--- config.mk ---
export PLATFORM = asap7
export DESIGN_NAME = reg_to_uart_flat
export DESIGN_NICKNAME = d
export VERILOG_FILES = /design/src/rtl/reg_to_uart_if.sv /design/src/rtl/reg_to_uart.sv /design/src/flat_wrapper.sv
export SDC_FILE = /design/constraint.sdc
export NUM_CORES = 1
export LEC_CHECK = 0
export ABC_AREA = 1
export BUFFER_PORTS_ARGS = -buffer_cell BUFx2_ASAP7_75t_R
export CORE_ASPECT_RATIO = 1.1
export CORE_MARGIN = 0.75
export CORE_UTILIZATION = 48
export CORNER = TC
export CTS_CLUSTER_SIZE = 8
export DETAILED_ROUTE_END_ITERATION = 12
export PLACE_DENSITY = 0.86
export SLEW_MARGIN = 0
export SYNTH_ARGS = -nofsm -noshare
export SYNTH_HDL_FRONTEND = slang
export SYNTH_SLANG_ARGS = --single-unit
export TNS_END_PERCENT = 10
--- constraint.sdc ---
# times in ps, capacitances in fF
create_clock -name clk -period 230 [get_ports clk]
set_input_delay 0 -clock clk [delete_from_list [all_inputs] [get_ports clk]]
set_output_delay 0 -clock clk [all_outputs]
set_load 10 [all_outputs]
--- src/rtl/reg_to_uart_if.sv ---
// Handshake bundle between the register bank, reg_to_uart and the UART TX core.
// slave is the reg_to_uart view; master is the environment view.
interface reg_to_uart_if #(
  parameter int unsigned N = 8
);
  logic           enable;
  logic           load;
  logic [N/2-1:0] bus_0;
  logic [N/2-1:0] bus_1;
  logic           busy;
  logic           ready;
  logic           send;
  logic [N-1:0]   data;
  logic           err;

  modport slave (
    input  enable,
    input  load,
    input  bus_0,
    input  bus_1,
    input  busy,
    output ready,
    output send,
    output data,
    output err
  );

  modport master (
    output enable,
    output load,
    output bus_0,
    output bus_1,
    output busy,
    input  ready,
    input  send,
    input  data,
    input  err
  );
endinterface

--- src/rtl/reg_to_uart.sv ---
// Packs two register nibbles into a word and hands it to the UART TX with a send/busy handshake.
// Optional REG_TO_UART_HEX_EN (N=8 only): each load sends two upper-case ASCII hex characters.
module reg_to_uart #(
  parameter int unsigned N           = 8,
  parameter int unsigned ACK_TIMEOUT = 16
) (
  input logic          clk,
  input logic          rst,
  reg_to_uart_if.slave io
);

  localparam int unsigned CntW = (ACK_TIMEOUT > 2) ? $clog2(ACK_TIMEOUT) : 1;
  localparam logic [CntW-1:0] CntMax = CntW'(ACK_TIMEOUT - 1);

  typedef enum logic [1:0] {StIdle, StSend, StWaitAck, StWaitDone} state_e;

  state_e          state_q, state_d;
  logic [N-1:0]    data_q, data_d;
  logic [CntW-1:0] cnt_q, cnt_d;
  logic            send, err;

`ifdef REG_TO_UART_HEX_EN
  logic           chr_q, chr_d;
  logic [N/2-1:0] nib_lo_q, nib_lo_d;

  function automatic logic [7:0] to_hex(input logic [3:0] n);
    return (n < 4'd10) ? (8'h30 + {4'h0, n}) : (8'h37 + {4'h0, n});
  endfunction
`endif

  always_ff @(posedge clk or posedge rst) begin
    if (rst) begin
      state_q  <= StIdle;
      data_q   <= '0;
      cnt_q    <= '0;
`ifdef REG_TO_UART_HEX_EN
      chr_q    <= 1'b0;
      nib_lo_q <= '0;
`endif
    end else begin
      state_q  <= state_d;
      data_q   <= data_d;
      cnt_q    <= cnt_d;
`ifdef REG_TO_UART_HEX_EN
      chr_q    <= chr_d;
      nib_lo_q <= nib_lo_d;
`endif
    end
  end

  always_comb begin
    state_d = state_q;
    data_d  = data_q;
    cnt_d   = cnt_q;
    send    = 1'b0;
    err     = 1'b0;
`ifdef REG_TO_UART_HEX_EN
    chr_d    = chr_q;
    nib_lo_d = nib_lo_q;
`endif
    if (!io.enable) begin
      // data is deliberately retained; only the control path is parked
      state_d = StIdle;
    end else begin
      unique case (state_q)
        StIdle: begin
          if (io.load && !io.busy) begin
`ifdef REG_TO_UART_HEX_EN
            data_d   = to_hex(io.bus_0);
            nib_lo_d = io.bus_1;
            chr_d    = 1'b0;
`else
            data_d   = {io.bus_0, io.bus_1};
`endif
            state_d  = StSend;
          end
        end
        StSend: begin
          send    = 1'b1;
          cnt_d   = '0;
          state_d = StWaitAck;
        end
        StWaitAck: begin
          // busy arriving on the final count still wins over the timeout
          if (io.busy) begin
            state_d = StWaitDone;
          end else if (cnt_q == CntMax) begin
            err     = 1'b1;
            state_d = StIdle;
          end else begin
            cnt_d = cnt_q + 1'b1;
          end
        end
        StWaitDone: begin
          if (!io.busy) begin
`ifdef REG_TO_UART_HEX_EN
            if (!chr_q) begin
              chr_d   = 1'b1;
              data_d  = to_hex(nib_lo_q);
              state_d = StSend;
            end else begin
              state_d = StIdle;
            end
`else
            state_d = StIdle;
`endif
          end
        end
        default: state_d = StIdle;
      endcase
    end
  end

  assign io.ready = (state_q == StIdle) & io.enable & ~io.busy & ~rst;
  assign io.send  = send;
  assign io.err   = err;
  assign io.data  = data_q;

endmodule

--- src/flat_wrapper.sv ---
// flat-port wrapper written by rule: the top's interface ports become plain ports
module reg_to_uart_flat 
#(
  parameter int unsigned N           = 8,
  parameter int unsigned ACK_TIMEOUT = 16
)
  (clk, rst, io_enable, io_load, io_bus_0, io_bus_1, io_busy, io_ready, io_send, io_data, io_err);
  reg_to_uart_if #(.N(N)) io_i ();
  input logic clk;
  input logic rst;
  input wire logic [$bits(io_i.enable)-1:0] io_enable;
  input wire logic [$bits(io_i.load)-1:0] io_load;
  input wire logic [$bits(io_i.bus_0)-1:0] io_bus_0;
  input wire logic [$bits(io_i.bus_1)-1:0] io_bus_1;
  input wire logic [$bits(io_i.busy)-1:0] io_busy;
  output wire logic [$bits(io_i.ready)-1:0] io_ready;
  output wire logic [$bits(io_i.send)-1:0] io_send;
  output wire logic [$bits(io_i.data)-1:0] io_data;
  output wire logic [$bits(io_i.err)-1:0] io_err;
  assign io_i.enable = io_enable;
  assign io_i.load = io_load;
  assign io_i.bus_0 = io_bus_0;
  assign io_i.bus_1 = io_bus_1;
  assign io_i.busy = io_busy;
  assign io_ready = io_i.ready;
  assign io_send = io_i.send;
  assign io_data = io_i.data;
  assign io_err = io_i.err;
  reg_to_uart #(.N(N), .ACK_TIMEOUT(ACK_TIMEOUT)) u_core (.clk(clk), .rst(rst), .io(io_i));
endmodule
==> qor.yml, run 1 <==
power_frac_seq_pct: 29.4
start_util_pct: 50.84
regArea_um2: 5.307
critPathCaptureType: "flop"
core-area_um2: 25.21
dp_hpwl_um: 183.2
switching_power_uw: 209.6
ys_seq_area_share_pct: 41.41
syn_to_final_growth_pct: 43.91
min_path_cells: 4
pin_count: 24
yosysTopAreaCell: "DFFASRHQNx1"
grt_max_degree: 17
antenna_cells: 0
wire_per_inst_um: 1.155
crit_path_max_fanout: 5
crit_type: "reg -> reg"
r2r_end: "u_core.cnt_q[2]$_DFFE_PP0P_"
netlist_area_um2: 12.82
preCtsSetupSlack_ps: 11.63
required_ps: 255
dpl-instance-area_um2: 16.40
finalClockSkew_ps: 2.963
synth_seq_cells: 14
drc_errors: 0
grt.overflow.total: 0
internal_power_uw: 200.5
layout_common_cells: "45 x BUFx2, 20 x INVx1, 16 x NOR2x1, 14 x DFFASRHQNx1, 14 x TIEHIx1"
clock-sinks: 14
final-setup-viol-count: 0
dp.cells: 180
slew_headroom_pct: 84.14
r2r_slack_ps: 10
layout_setup_ws_ps: 10.24
clockPowerShare_pct: 8.5
gp_congestion: 0.4748
grt_pass1_vias: 1092
h-tree-depth: 1
total_leakage_power_nw: 12.98
synth-warning-count: 1
fill_cells: 125
yosysTopAreaCellShare_pct: 41.41
multiInputGateArea_um2: 6.153
clock.fmax_mhz: 4550
design_area_um2: 18.44
hold_violations: 0
crit_arrival_ps: 245
synthCells: 102
cts_buffers: 3
clock-root-buffer: "BUFx2"
cts_buffer_depth: 2
viasPerCell: 5.101
status: "finished clean"
tightest_slew_ps: 50.76
dieWidth_um: 6.426
grt_pass1_wl_um: 442
drtIter0Drc: 4
maxCapViolCount: 0
r2r_start: "u_core.state_q[0]$_DFFE_PP0P_"
final_common_cell: "BUFx2"
post-route-period-util_pct: 95.55
drtPass1Iterations: 2
startpoint_type: "flop"
synth_area_leaders: "DFFASRHQNx1 41%, NOR2x1 11%, NAND2x1 8.9%"
synth_area_per_cell_um2: 0.1256
wirelength_um: 239
period_needed_ps: 219.8
die-height_um: 6.919
routed-via-count: 1056
ir_drop_mv: 11.12
nNetsFinal: 184
min_path_type: "in -> reg"
cellPowerDensity_nw_per_um2: 22230
rr_worst_depth: 7
port_buffers: 23
stdcell_count: 207
maxSlewViolCount: 0
rows: 19
track_usage_pct: 7.738
clk_latency_ps: 42
combPwrFrac_pct: 62.1
min_to: "u_core.state_q[0]$_DFFE_PP0P_"
ant_nets: 0
hold_start: "io_load"
switching_share_pct: 51.11
path_clk_slew_ps: 23
drive_above_1_share_pct: 37.28
synth_cell_type_count: 17
cts_tree: "done"
die_area_um2: 44.46
fin_hold_ws_ps: 2.350
registers in the layout (all words and copies together), names as in the netlist:
name / cells
u_core.io.data: 8
u_core.state_q: 2
u_core.cnt_q: 4
worst max-delay path: stages (launching register included):
cell	delay (ps)
DFFASRHQNx1	66
BUFx3	28
INVx4	9
NOR2x2	15
AO21x1	29
AOI21x1	29
NAND2x1	15
NAND2x1	12
area by class of cell:
cell class | instances | area share [%]
multi-input combinational | 63 | 33.36
sequential | 14 | 28.77
timing repair buffer | 53 | 21.82
tap | 38 | 6.008
inverter | 22 | 5.534
tie | 14 | 3.320
clock buffer | 3 | 1.186
cells by family (layout without fill, tap and decap cells):
logic type | count (synthesis) | in the layout | share of synthesized area, %
other cells | 1 | 14 | 0.3413
flops | 14 | 14 | 41.41
compound gates | 22 | 22 | 17.97
simple gates | 41 | 41 | 30.03
buf+inv | 24 | 78 | 10.24
power by group through the flow:
stage / Clock, mW / Combinational (mW) / Sequential [mW]
after detailed placement: 0 / 0.237 / 0.126
after global placement: 0 / 0.235 / 0.125
after floorplan: 0 / 0.189 / 0.126
final: 0.0347 / 0.255 / 0.121
after global routing: 0.0389 / 0.266 / 0.123
after CTS: 0.0358 / 0.254 / 0.120
per-layer routing:
layer	global-route usage (%)	vias up	wire length (µm)
M1	-	431	-
M2	14.04	545	77
M3	17.15	66	123
M4	2.569	14	27
M5	3.739	0	10
M6	0	0	0
M7	0	-	0
Yosys cell counts:
library cell,n
NOR2x2,1
AO21x1,11
INVx2,1
OAI21x1,7
DFFASRHQNx1,14
TIEHIx1,1
AND3x1,5
AOI211x1,1
AND2x2,3
INVx4,1
AOI21x1,3
INVx1,20
BUFx6f,2
NAND2x1,13
NOR2x1,16
AND2x4,1
NAND3x1,2
metrics by stage:
stage | total power, mW | utilization (%) | TNS [ps]
floorplan | 0.3153 | - | -27.17
global placement | 0.3603 | 65.07 | 0
detailed placement | 0.3635 | 65.07 | 0
CTS | 0.4099 | 72.41 | 0
global route | 0.4278 | 73.16 | -0.2615
finish | 0.4101 | 73.16 | 0
worst max path at each step:
| stage | to | cells past startpoint | slack, ps | startpoint |
|---|---|---|---|---|
| floorplan | u_core.cnt_q[2]$_DFFE_PP0P_ | 7 | -7 | u_core.state_q[0]$_DFFE_PP0P_ |
| global route | io_err | 5 | -0.3 | u_core.state_q[1]$_DFFE_PP0P_ |
| global placement | u_core.cnt_q[0]$_DFFE_PP0P_ | 6 | 17 | u_core.state_q[0]$_DFFE_PP0P_ |
| CTS | io_err | 4 | 2 | u_core.cnt_q[1]$_DFFE_PP0P_ |
| detailed placement | u_core.io.data[5]$_DFFE_PP0P_ | 5 | 12 | u_core.state_q[0]$_DFFE_PP0P_ |
| finish | u_core.cnt_q[2]$_DFFE_PP0P_ | 7 | 10 | u_core.state_q[0]$_DFFE_PP0P_ |
repair_timing:
| item | CTS | global route |
|---|---|---|
| hold buffers | 20 | 0 |
| setup buffers | 2 | 2 |
| setup endpoints to repair | 2 | 1 |
| hold endpoints to repair | 23 | 0 |
| gates resized for setup | 0 | 1 |
| pin swaps | 0 | 2 |
Note: power is estimated with default switching activity, not from simulation.
==> run 2: changes to the inputs <==
--- a/config.mk
+++ b/config.mk
@@ -13,6 +13,7 @@
 export CORNER = TC
 export CTS_CLUSTER_SIZE = 8
 export DETAILED_ROUTE_END_ITERATION = 12
+export MAX_ROUTING_LAYER = M5
 export PLACE_DENSITY = 0.86
 export SLEW_MARGIN = 0
 export SYNTH_ARGS = -nofsm -noshare
==> run 2 against run 1 <==
Net effect: core utilization fell by 0.35 points; total power is 0.13% higher; combinational power about the same; non-clock buffer count decreased by 1; cell count down 0.48%; fmax shrank 1.5%; register-to-register slack lost 3 ps; clock-buffer cell count unchanged; critical endpoint is now u_core.cnt_q[1]$_DFFE_PP0P_; largest power group unchanged.
==> qor.yml, run 2 (synthesis gave the netlist of run 1 again) <==
status: "finished clean"
total_power_uw: 410.6  # +0.13%
post-route-period-util_pct: 97.03  # +1.5 points
critPathCaptureType: "flop"
slowest_stage: "DFFASRHQNx1"
maxSlewViolCount: 0  # unchanged
grt.overflow.total: 0  # unchanged
cp_top_family: "flip-flops"
layout_setup_ws_ps: 6.834  # -3.404 ps
crit_top_cell: "NAND2x1"
hold_violations: 0  # unchanged
maxCapViolCount: 0  # unchanged
die_area_um2: 44.46  # unchanged
cts_buffers: 3  # unchanged
cts_buffer_depth: 2  # unchanged
min_path_type: "in -> reg"
required_ps: 254  # about the same
fill_cells: 124  # -0.80%
syn_to_final_growth_pct: 43.23
routed-via-count: 1017  # -3.7%
nNetsFinal: 183  # -0.54%
rows: 19  # unchanged
cp-startpoint: "u_core.state_q[0]$_DFFE_PP0P_"
drtIter0Drc: 7  # +3
finalClockSkew_ps: 2.447  # -0.5154 ps
cp_num_buf_inv: 2  # unchanged
grt_max_degree: 17  # unchanged
drc_errors: 0  # unchanged
ant_nets: 0  # unchanged
startpoint_type: "flop"
layout_common_cells: "45 x BUFx2, 20 x INVx1, 16 x NOR2x1, 14 x DFFASRHQNx1, 14 x TIEHIx1"
drtPass1Iterations: 2  # unchanged
core-area_um2: 25.21  # unchanged
drive_above_1_share_pct: 36.90  # -0.37 points
grt_pass1_vias: 1044  # -4.4%
r2r_start: "u_core.state_q[0]$_DFFE_PP0P_"
slew_headroom_pct: 84.02  # -0.11 points
clock-sinks: 14  # unchanged
fin_hold_ws_ps: 1.615  # -0.7341 ps
wirelength_um: 234  # -2.1%
wire_per_inst_um: 1.136  # -1.6%
crit_path_max_fanout: 5  # unchanged
tightest_slew_ps: 51.12  # +0.3665 ps
cellPowerDensity_nw_per_um2: 22370  # +0.61%
antenna_cells: 0  # unchanged
ir_drop_mv: 12.52  # +13%
dieWidth_um: 6.426  # unchanged
dp.cells: 180  # unchanged
crit_arrival_ps: 248  # +3 ps
largest_reg_flops: 8  # unchanged
rsz0062_at_grt: "true"
path_cells: "BUFx3 -> INVx4 -> NOR2x2 -> AO21x1 -> AOI21x1 -> NAND2x1 -> NAND2x1"
fin_util_pct: 72.82  # -0.35 points
h-tree-depth: 1  # unchanged
final-setup-viol-count: 0  # unchanged
design_area_um2: 18.36  # -0.47%
port_buffers: 23  # unchanged
pin_count: 24  # unchanged
grt_pass1_wl_um: 425  # -3.8%
track_usage_pct: 9.576  # +1.8 points
path_clk_slew_ps: 23  # about the same
dpl-instance-area_um2: 16.40  # unchanged
period_needed_ps: 223.2  # +3.404 ps
dp_hpwl_um: 180.5  # -1.5%
viasPerCell: 4.937  # -3.2%
max_stage_delay_ps: 67  # about the same
preCtsSetupSlack_ps: 12.04  # +0.4099 ps
total_leakage_power_nw: 12.77  # -1.6%
final_common_cell: "BUFx2"
stdcell_count: 206  # -0.48%
clock.fmax_mhz: 4481  # -1.5%
die-height_um: 6.919  # unchanged
tns_ps: 0  # unchanged
clock-root-buffer: "BUFx2"
hold_start: "io_load"
start_util_pct: 50.84  # unchanged
gp_congestion: 0.5253  # +11%
clk_latency_ps: 41  # about the same
crit_type: "reg -> reg"
cts_tree: "done"
[run 2: cell count changes in the layout (fill, tap and decap cells not counted)]
cell,change
BUFx3,-1
[run 2: layout make-up]
class	instances	area (µm²)	area share, %
Sequential cell	14	5.307	28.91
Timing Repair Buffer	52	3.937	21.45
Clock buffer	3	0.2187	1.191
Tap cell	38	1.108	6.037
Tie cell	14	0.6124	3.336
Inverter	22	1.021	5.560
Multi-Input combinational cell	63	6.153	33.52
[run 2: worst min-delay path, stage by stage]
cell and delay [ps]:
BUFx2 15, AND2x2 23, NOR2x1 12, AOI211x1 10
[run 2: what timing repair did]
item	CTS	global route
gates cloned	0	0
hold buffers	20	0
setup endpoints to repair	2	4
endpoints found under the hold margin	23	0
setup buffers	2	1
resized for setup	0	1
[run 2: path summary, 6_finish.rpt]
| path | to | cells after the start | slack (ps) |
|---|---|---|---|
| worst max-delay path | u_core.cnt_q[1]$_DFFE_PP0P_ | 7 | 7 |
| worst min-delay path | u_core.state_q[0]$_DFFE_PP0P_ | 4 | 2 |
| worst max register to register | u_core.cnt_q[1]$_DFFE_PP0P_ | 7 | 7 |
| worst min register to register | u_core.cnt_q[2]$_DFFE_PP0P_ | 3 | 76 |
| max in group asynchronous | u_core.io.data[2]$_DFFE_PP0P_ | 5 | 196 |
| min in group asynchronous | u_core.io.data[0]$_DFFE_PP0P_ | 5 | 16 |
[run 2: report_power, final]
group	internal, mW	switching [mW]
registers	0.101	0.0202
logic	0.0863	0.169
clock network	0.0135	0.0213
total	0.200	0.210
[run 2: per-layer routing]
| layer | GRT usage, % | up-vias | wire (µm) |
|---|---|---|---|
| M7 | - | - | 0 |
| M4 | 2.569 | 15 | 22 |
| M2 | 13.83 | 527 | 79 |
| M6 | - | 0 | 0 |
| M5 | 3.164 | 0 | 9 |
| M1 | - | 429 | - |
| M3 | 16.02 | 46 | 122 |
==> run 3: changes to the inputs <==
--- a/config.mk
+++ b/config.mk
@@ -5,17 +5,16 @@
 export SDC_FILE = /design/constraint.sdc
 export NUM_CORES = 1
 export LEC_CHECK = 0
-export ABC_AREA = 1
+export ABC_AREA = 0
 export BUFFER_PORTS_ARGS = -buffer_cell BUFx2_ASAP7_75t_R
 export CORE_ASPECT_RATIO = 1.1
 export CORE_MARGIN = 0.75
-export CORE_UTILIZATION = 48
+export CORE_UTILIZATION = 47
 export CORNER = TC
 export CTS_CLUSTER_SIZE = 8
 export DETAILED_ROUTE_END_ITERATION = 12
 export MAX_ROUTING_LAYER = M5
 export PLACE_DENSITY = 0.86
-export SLEW_MARGIN = 0
 export SYNTH_ARGS = -nofsm -noshare
 export SYNTH_HDL_FRONTEND = slang
 export SYNTH_SLANG_ARGS = --single-unit
==> run 3 against run 2 <==
Net effect: die area fell by 4.2%; synthesized cell count shrank 17%; total power shrank 37%; critical endpoint is now u_core.io.data[0]$_DFFE_PP0P_; largest cell class is now flip-flops and latches; largest power group unchanged.
==> qor.yml, run 3 <==
clock-sinks: 14  # unchanged
drtIter0Drc: 30  # +23
ant_nets: 0  # unchanged
cellPowerDensity_nw_per_um2: 14850  # -34%
internal_power_uw: 156.5  # -22%
regArea_um2: 5.307  # unchanged
synth_cell_type_count: 25  # +8
grt_pass1_wl_um: 401  # -5.6%
antenna_cells: 0  # unchanged
synth_seq_cells: 14  # unchanged
fill_cells: 135  # +8.9%
synth_common_cells: "14 x DFFASRHQNx1, 14 x INVx1, 13 x OA21x2"
ir_drop_mv: 7.590  # -39%
switching_share_pct: 39.83  # -11 points
maxCapViolCount: 0  # unchanged
max_stage_delay_ps: 66  # about the same
preCtsSetupSlack_ps: 9.087  # -2.957 ps
slew_headroom_pct: 83.01  # -1.0 points
design_area_um2: 17.53  # -4.5%
rows: 19  # unchanged
die-height_um: 6.770  # -2.2%
tns_ps: 0  # unchanged
path_cells: "BUFx3 -> NAND2x2 -> OR4x1 -> BUFx6f -> NAND2x1 -> OA21x2"
multiInputGateArea_um2: 5.118  # -17%
cp_num_buf_inv: 2  # unchanged
die_area_um2: 42.59  # -4.2%
port_buffers: 23  # unchanged
startpoint_type: "flop"
routed-via-count: 1000  # -1.7%
clock.fmax_mhz: 4364  # -2.6%
synth_area_per_cell_um2: 0.1396  # +11%
cts_tree: "done"
combPwrFrac_pct: 43.2  # -19 points
final_common_cell: "BUFx2"
grt_pass1_vias: 978  # -6.3%
drc_errors: 0  # unchanged
crit_arrival_ps: 255  # +8 ps
tightest_slew_ps: 54.36  # +3.237 ps
crit_path_max_fanout: 8  # +3
drive_above_1_share_pct: 52.98  # +16 points
clockPowerShare_pct: 19.6  # +11 points
critPathCaptureType: "flop"
required_ps: 256  # +2 ps
layout_common_cells: "44 x BUFx2, 14 x DFFASRHQNx1, 14 x TIEHIx1, 13 x INVx1, 13 x OA21x2"
min_path_type: "in -> reg"
clock-root-buffer: "BUFx2"
layout_setup_ws_ps: 0.8627  # -5.971 ps
clk_latency_ps: 42  # about the same
wire_per_inst_um: 1.286  # +13%
total_leakage_power_nw: 13.55  # +6.1%
netlist_area_um2: 11.87  # -7.4%
dieWidth_um: 6.291  # -2.1%
cp_top_family: "simple AND/OR/NAND/NOR gates"
final-setup-viol-count: 0  # unchanged
synthCells: 85  # -17%
core-area_um2: 24.38  # -3.3%
ys_seq_area_share_pct: 44.72  # +3.3 points
cts_buffers: 3  # unchanged
yosysTopAreaCellShare_pct: 44.72  # +3.3 points
cts_buffer_depth: 2  # unchanged
h-tree-depth: 1  # unchanged
dpl-instance-area_um2: 14.99  # -8.6%
crit_type: "reg -> reg"
ys.flop_type: "DFFASRHQNx1"
synth_area_leaders: "DFFASRHQNx1 45%, OA21x2 11%, NAND2x1 6.6%"
post-route-period-util_pct: 99.62  # +2.6 points
switching_power_uw: 103.6  # -51%
hold_violations: 0  # unchanged
viasPerCell: 5.291  # +7.2%
start_util_pct: 48.68  # -2.2 points
synth-warning-count: 1  # unchanged
period_needed_ps: 229.1  # +5.971 ps
syn_to_final_growth_pct: 47.67
track_usage_pct: 9.841  # +0.27 points
power_frac_seq_pct: 37.1  # +7.7 points
wirelength_um: 243  # +3.8%
rsz0062_at_grt: "true"
path_clk_slew_ps: 26  # +2 ps
finalClockSkew_ps: 2.950  # +0.5029 ps
largest_reg_flops: 8  # unchanged
grt.overflow.total: 0  # unchanged
grt_max_degree: 17  # unchanged
fin_hold_ws_ps: 5.040  # +3.425 ps
status: "finished clean"
slowest_stage: "DFFASRHQNx1"
dp_hpwl_um: 154.5  # -14%
gp_congestion: 0.5567  # +6.0%
maxSlewViolCount: 0  # unchanged
nNetsFinal: 165  # -9.8%
yosysTopAreaCell: "DFFASRHQNx1"
ys_async_sr_fraction_pct: 100.0  # unchanged
drtPass1Iterations: 2  # unchanged
pin_count: 24  # unchanged
-- run 3: cell type report --
cell class / instances / share of cell area [%]
Clock buffer: 4 / 2.246
Inverter: 15 / 3.910
Multi-Input combinational cell: 50 / 29.20
Sequential cell: 14 / 30.28
Tap cell: 38 / 6.323
Tie cell: 14 / 3.494
Timing Repair Buffer: 54 / 24.54
-- run 3: routing by layer --
layer	wire [µm]	part of all wire (%)	global-route usage, %
M4	17	7.0	2.328
M3	130	53	17.83
M6	0	0	-
M5	9	3.7	3.240
M7	0	0	-
M2	85	35	13.20
-- run 3: what timing repair did --
action,in CTS,in global routing
cloned,0,1
gates resized for setup,3,4
endpoints found under the setup margin,1,10
setup buffers,4,1
hold buffers,20,0
hold endpoints to repair,25,0
pin swaps,0,1
-- run 3: kinds of logic (layout without fill, tap and decap cells) --
logic type             after synthesis  in the layout  synth area share, %
AO/OA/AOI/OAI                       21             21                19.90
flip-flops                          14             14                44.72
buffers and inverters               20             73                12.29
other                                1             14               0.3686
AND/OR/NAND/NOR                     29             29                22.73
-- run 3: path summary, 6_finish.rpt --
path,to,startpoint,slack (ps),cells past startpoint
setup / recovery,u_core.io.data[0]$_DFFE_PP0P_,u_core.state_q[1]$_DFFE_PP0P_,0.9,6
hold / removal,u_core.cnt_q[0]$_DFFE_PP0P_,io_busy,5,3
setup reg to reg,u_core.io.data[0]$_DFFE_PP0P_,u_core.state_q[1]$_DFFE_PP0P_,0.9,6
hold reg to reg,u_core.io.data[1]$_DFFE_PP0P_,u_core.io.data[1]$_DFFE_PP0P_,69,2
max in group asynchronous,u_core.state_q[0]$_DFFE_PP0P_,rst,195,5
min in group asynchronous,u_core.cnt_q[0]$_DFFE_PP0P_,rst,15,5
-- run 3: per-stage QoR --
| stage | instances | util (%) | power (mW) |
|---|---|---|---|
| after global routing | 189 | 71.89 | 0.2684 |
| after CTS | 187 | 70.75 | 0.2579 |
| after floorplan | 98 | - | 0.1804 |
| after global placement | 159 | 61.48 | 0.1979 |
| after detailed placement | 159 | 61.48 | 0.1989 |
| final | 189 | 71.89 | 0.2602 |
-- run 3: worst register-to-register path: cells and delay by family (launching register included) --
kind / cells / stage delay (ps)
AO/OA/AOI/OAI: 1 / 23
buffers and inverters: 2 / 53
flip-flops: 1 / 66
AND/OR/NAND/NOR: 3 / 71
-- run 3: power by group through the flow --
| stage | Sequential (mW) | Combinational [mW] | Clock [mW] |
|---|---|---|---|
| 3_3_place_gp | 0.0988 | 0.0991 | 0 |
| 6_report | 0.0966 | 0.112 | 0.0511 |
| 3_5_place_dp | 0.0989 | 0.100 | 0 |
| 5_1_grt | 0.0976 | 0.117 | 0.0540 |
| 2_1_floorplan | 0.0979 | 0.0825 | 0 |
| 4_1_cts | 0.0960 | 0.110 | 0.0517 |
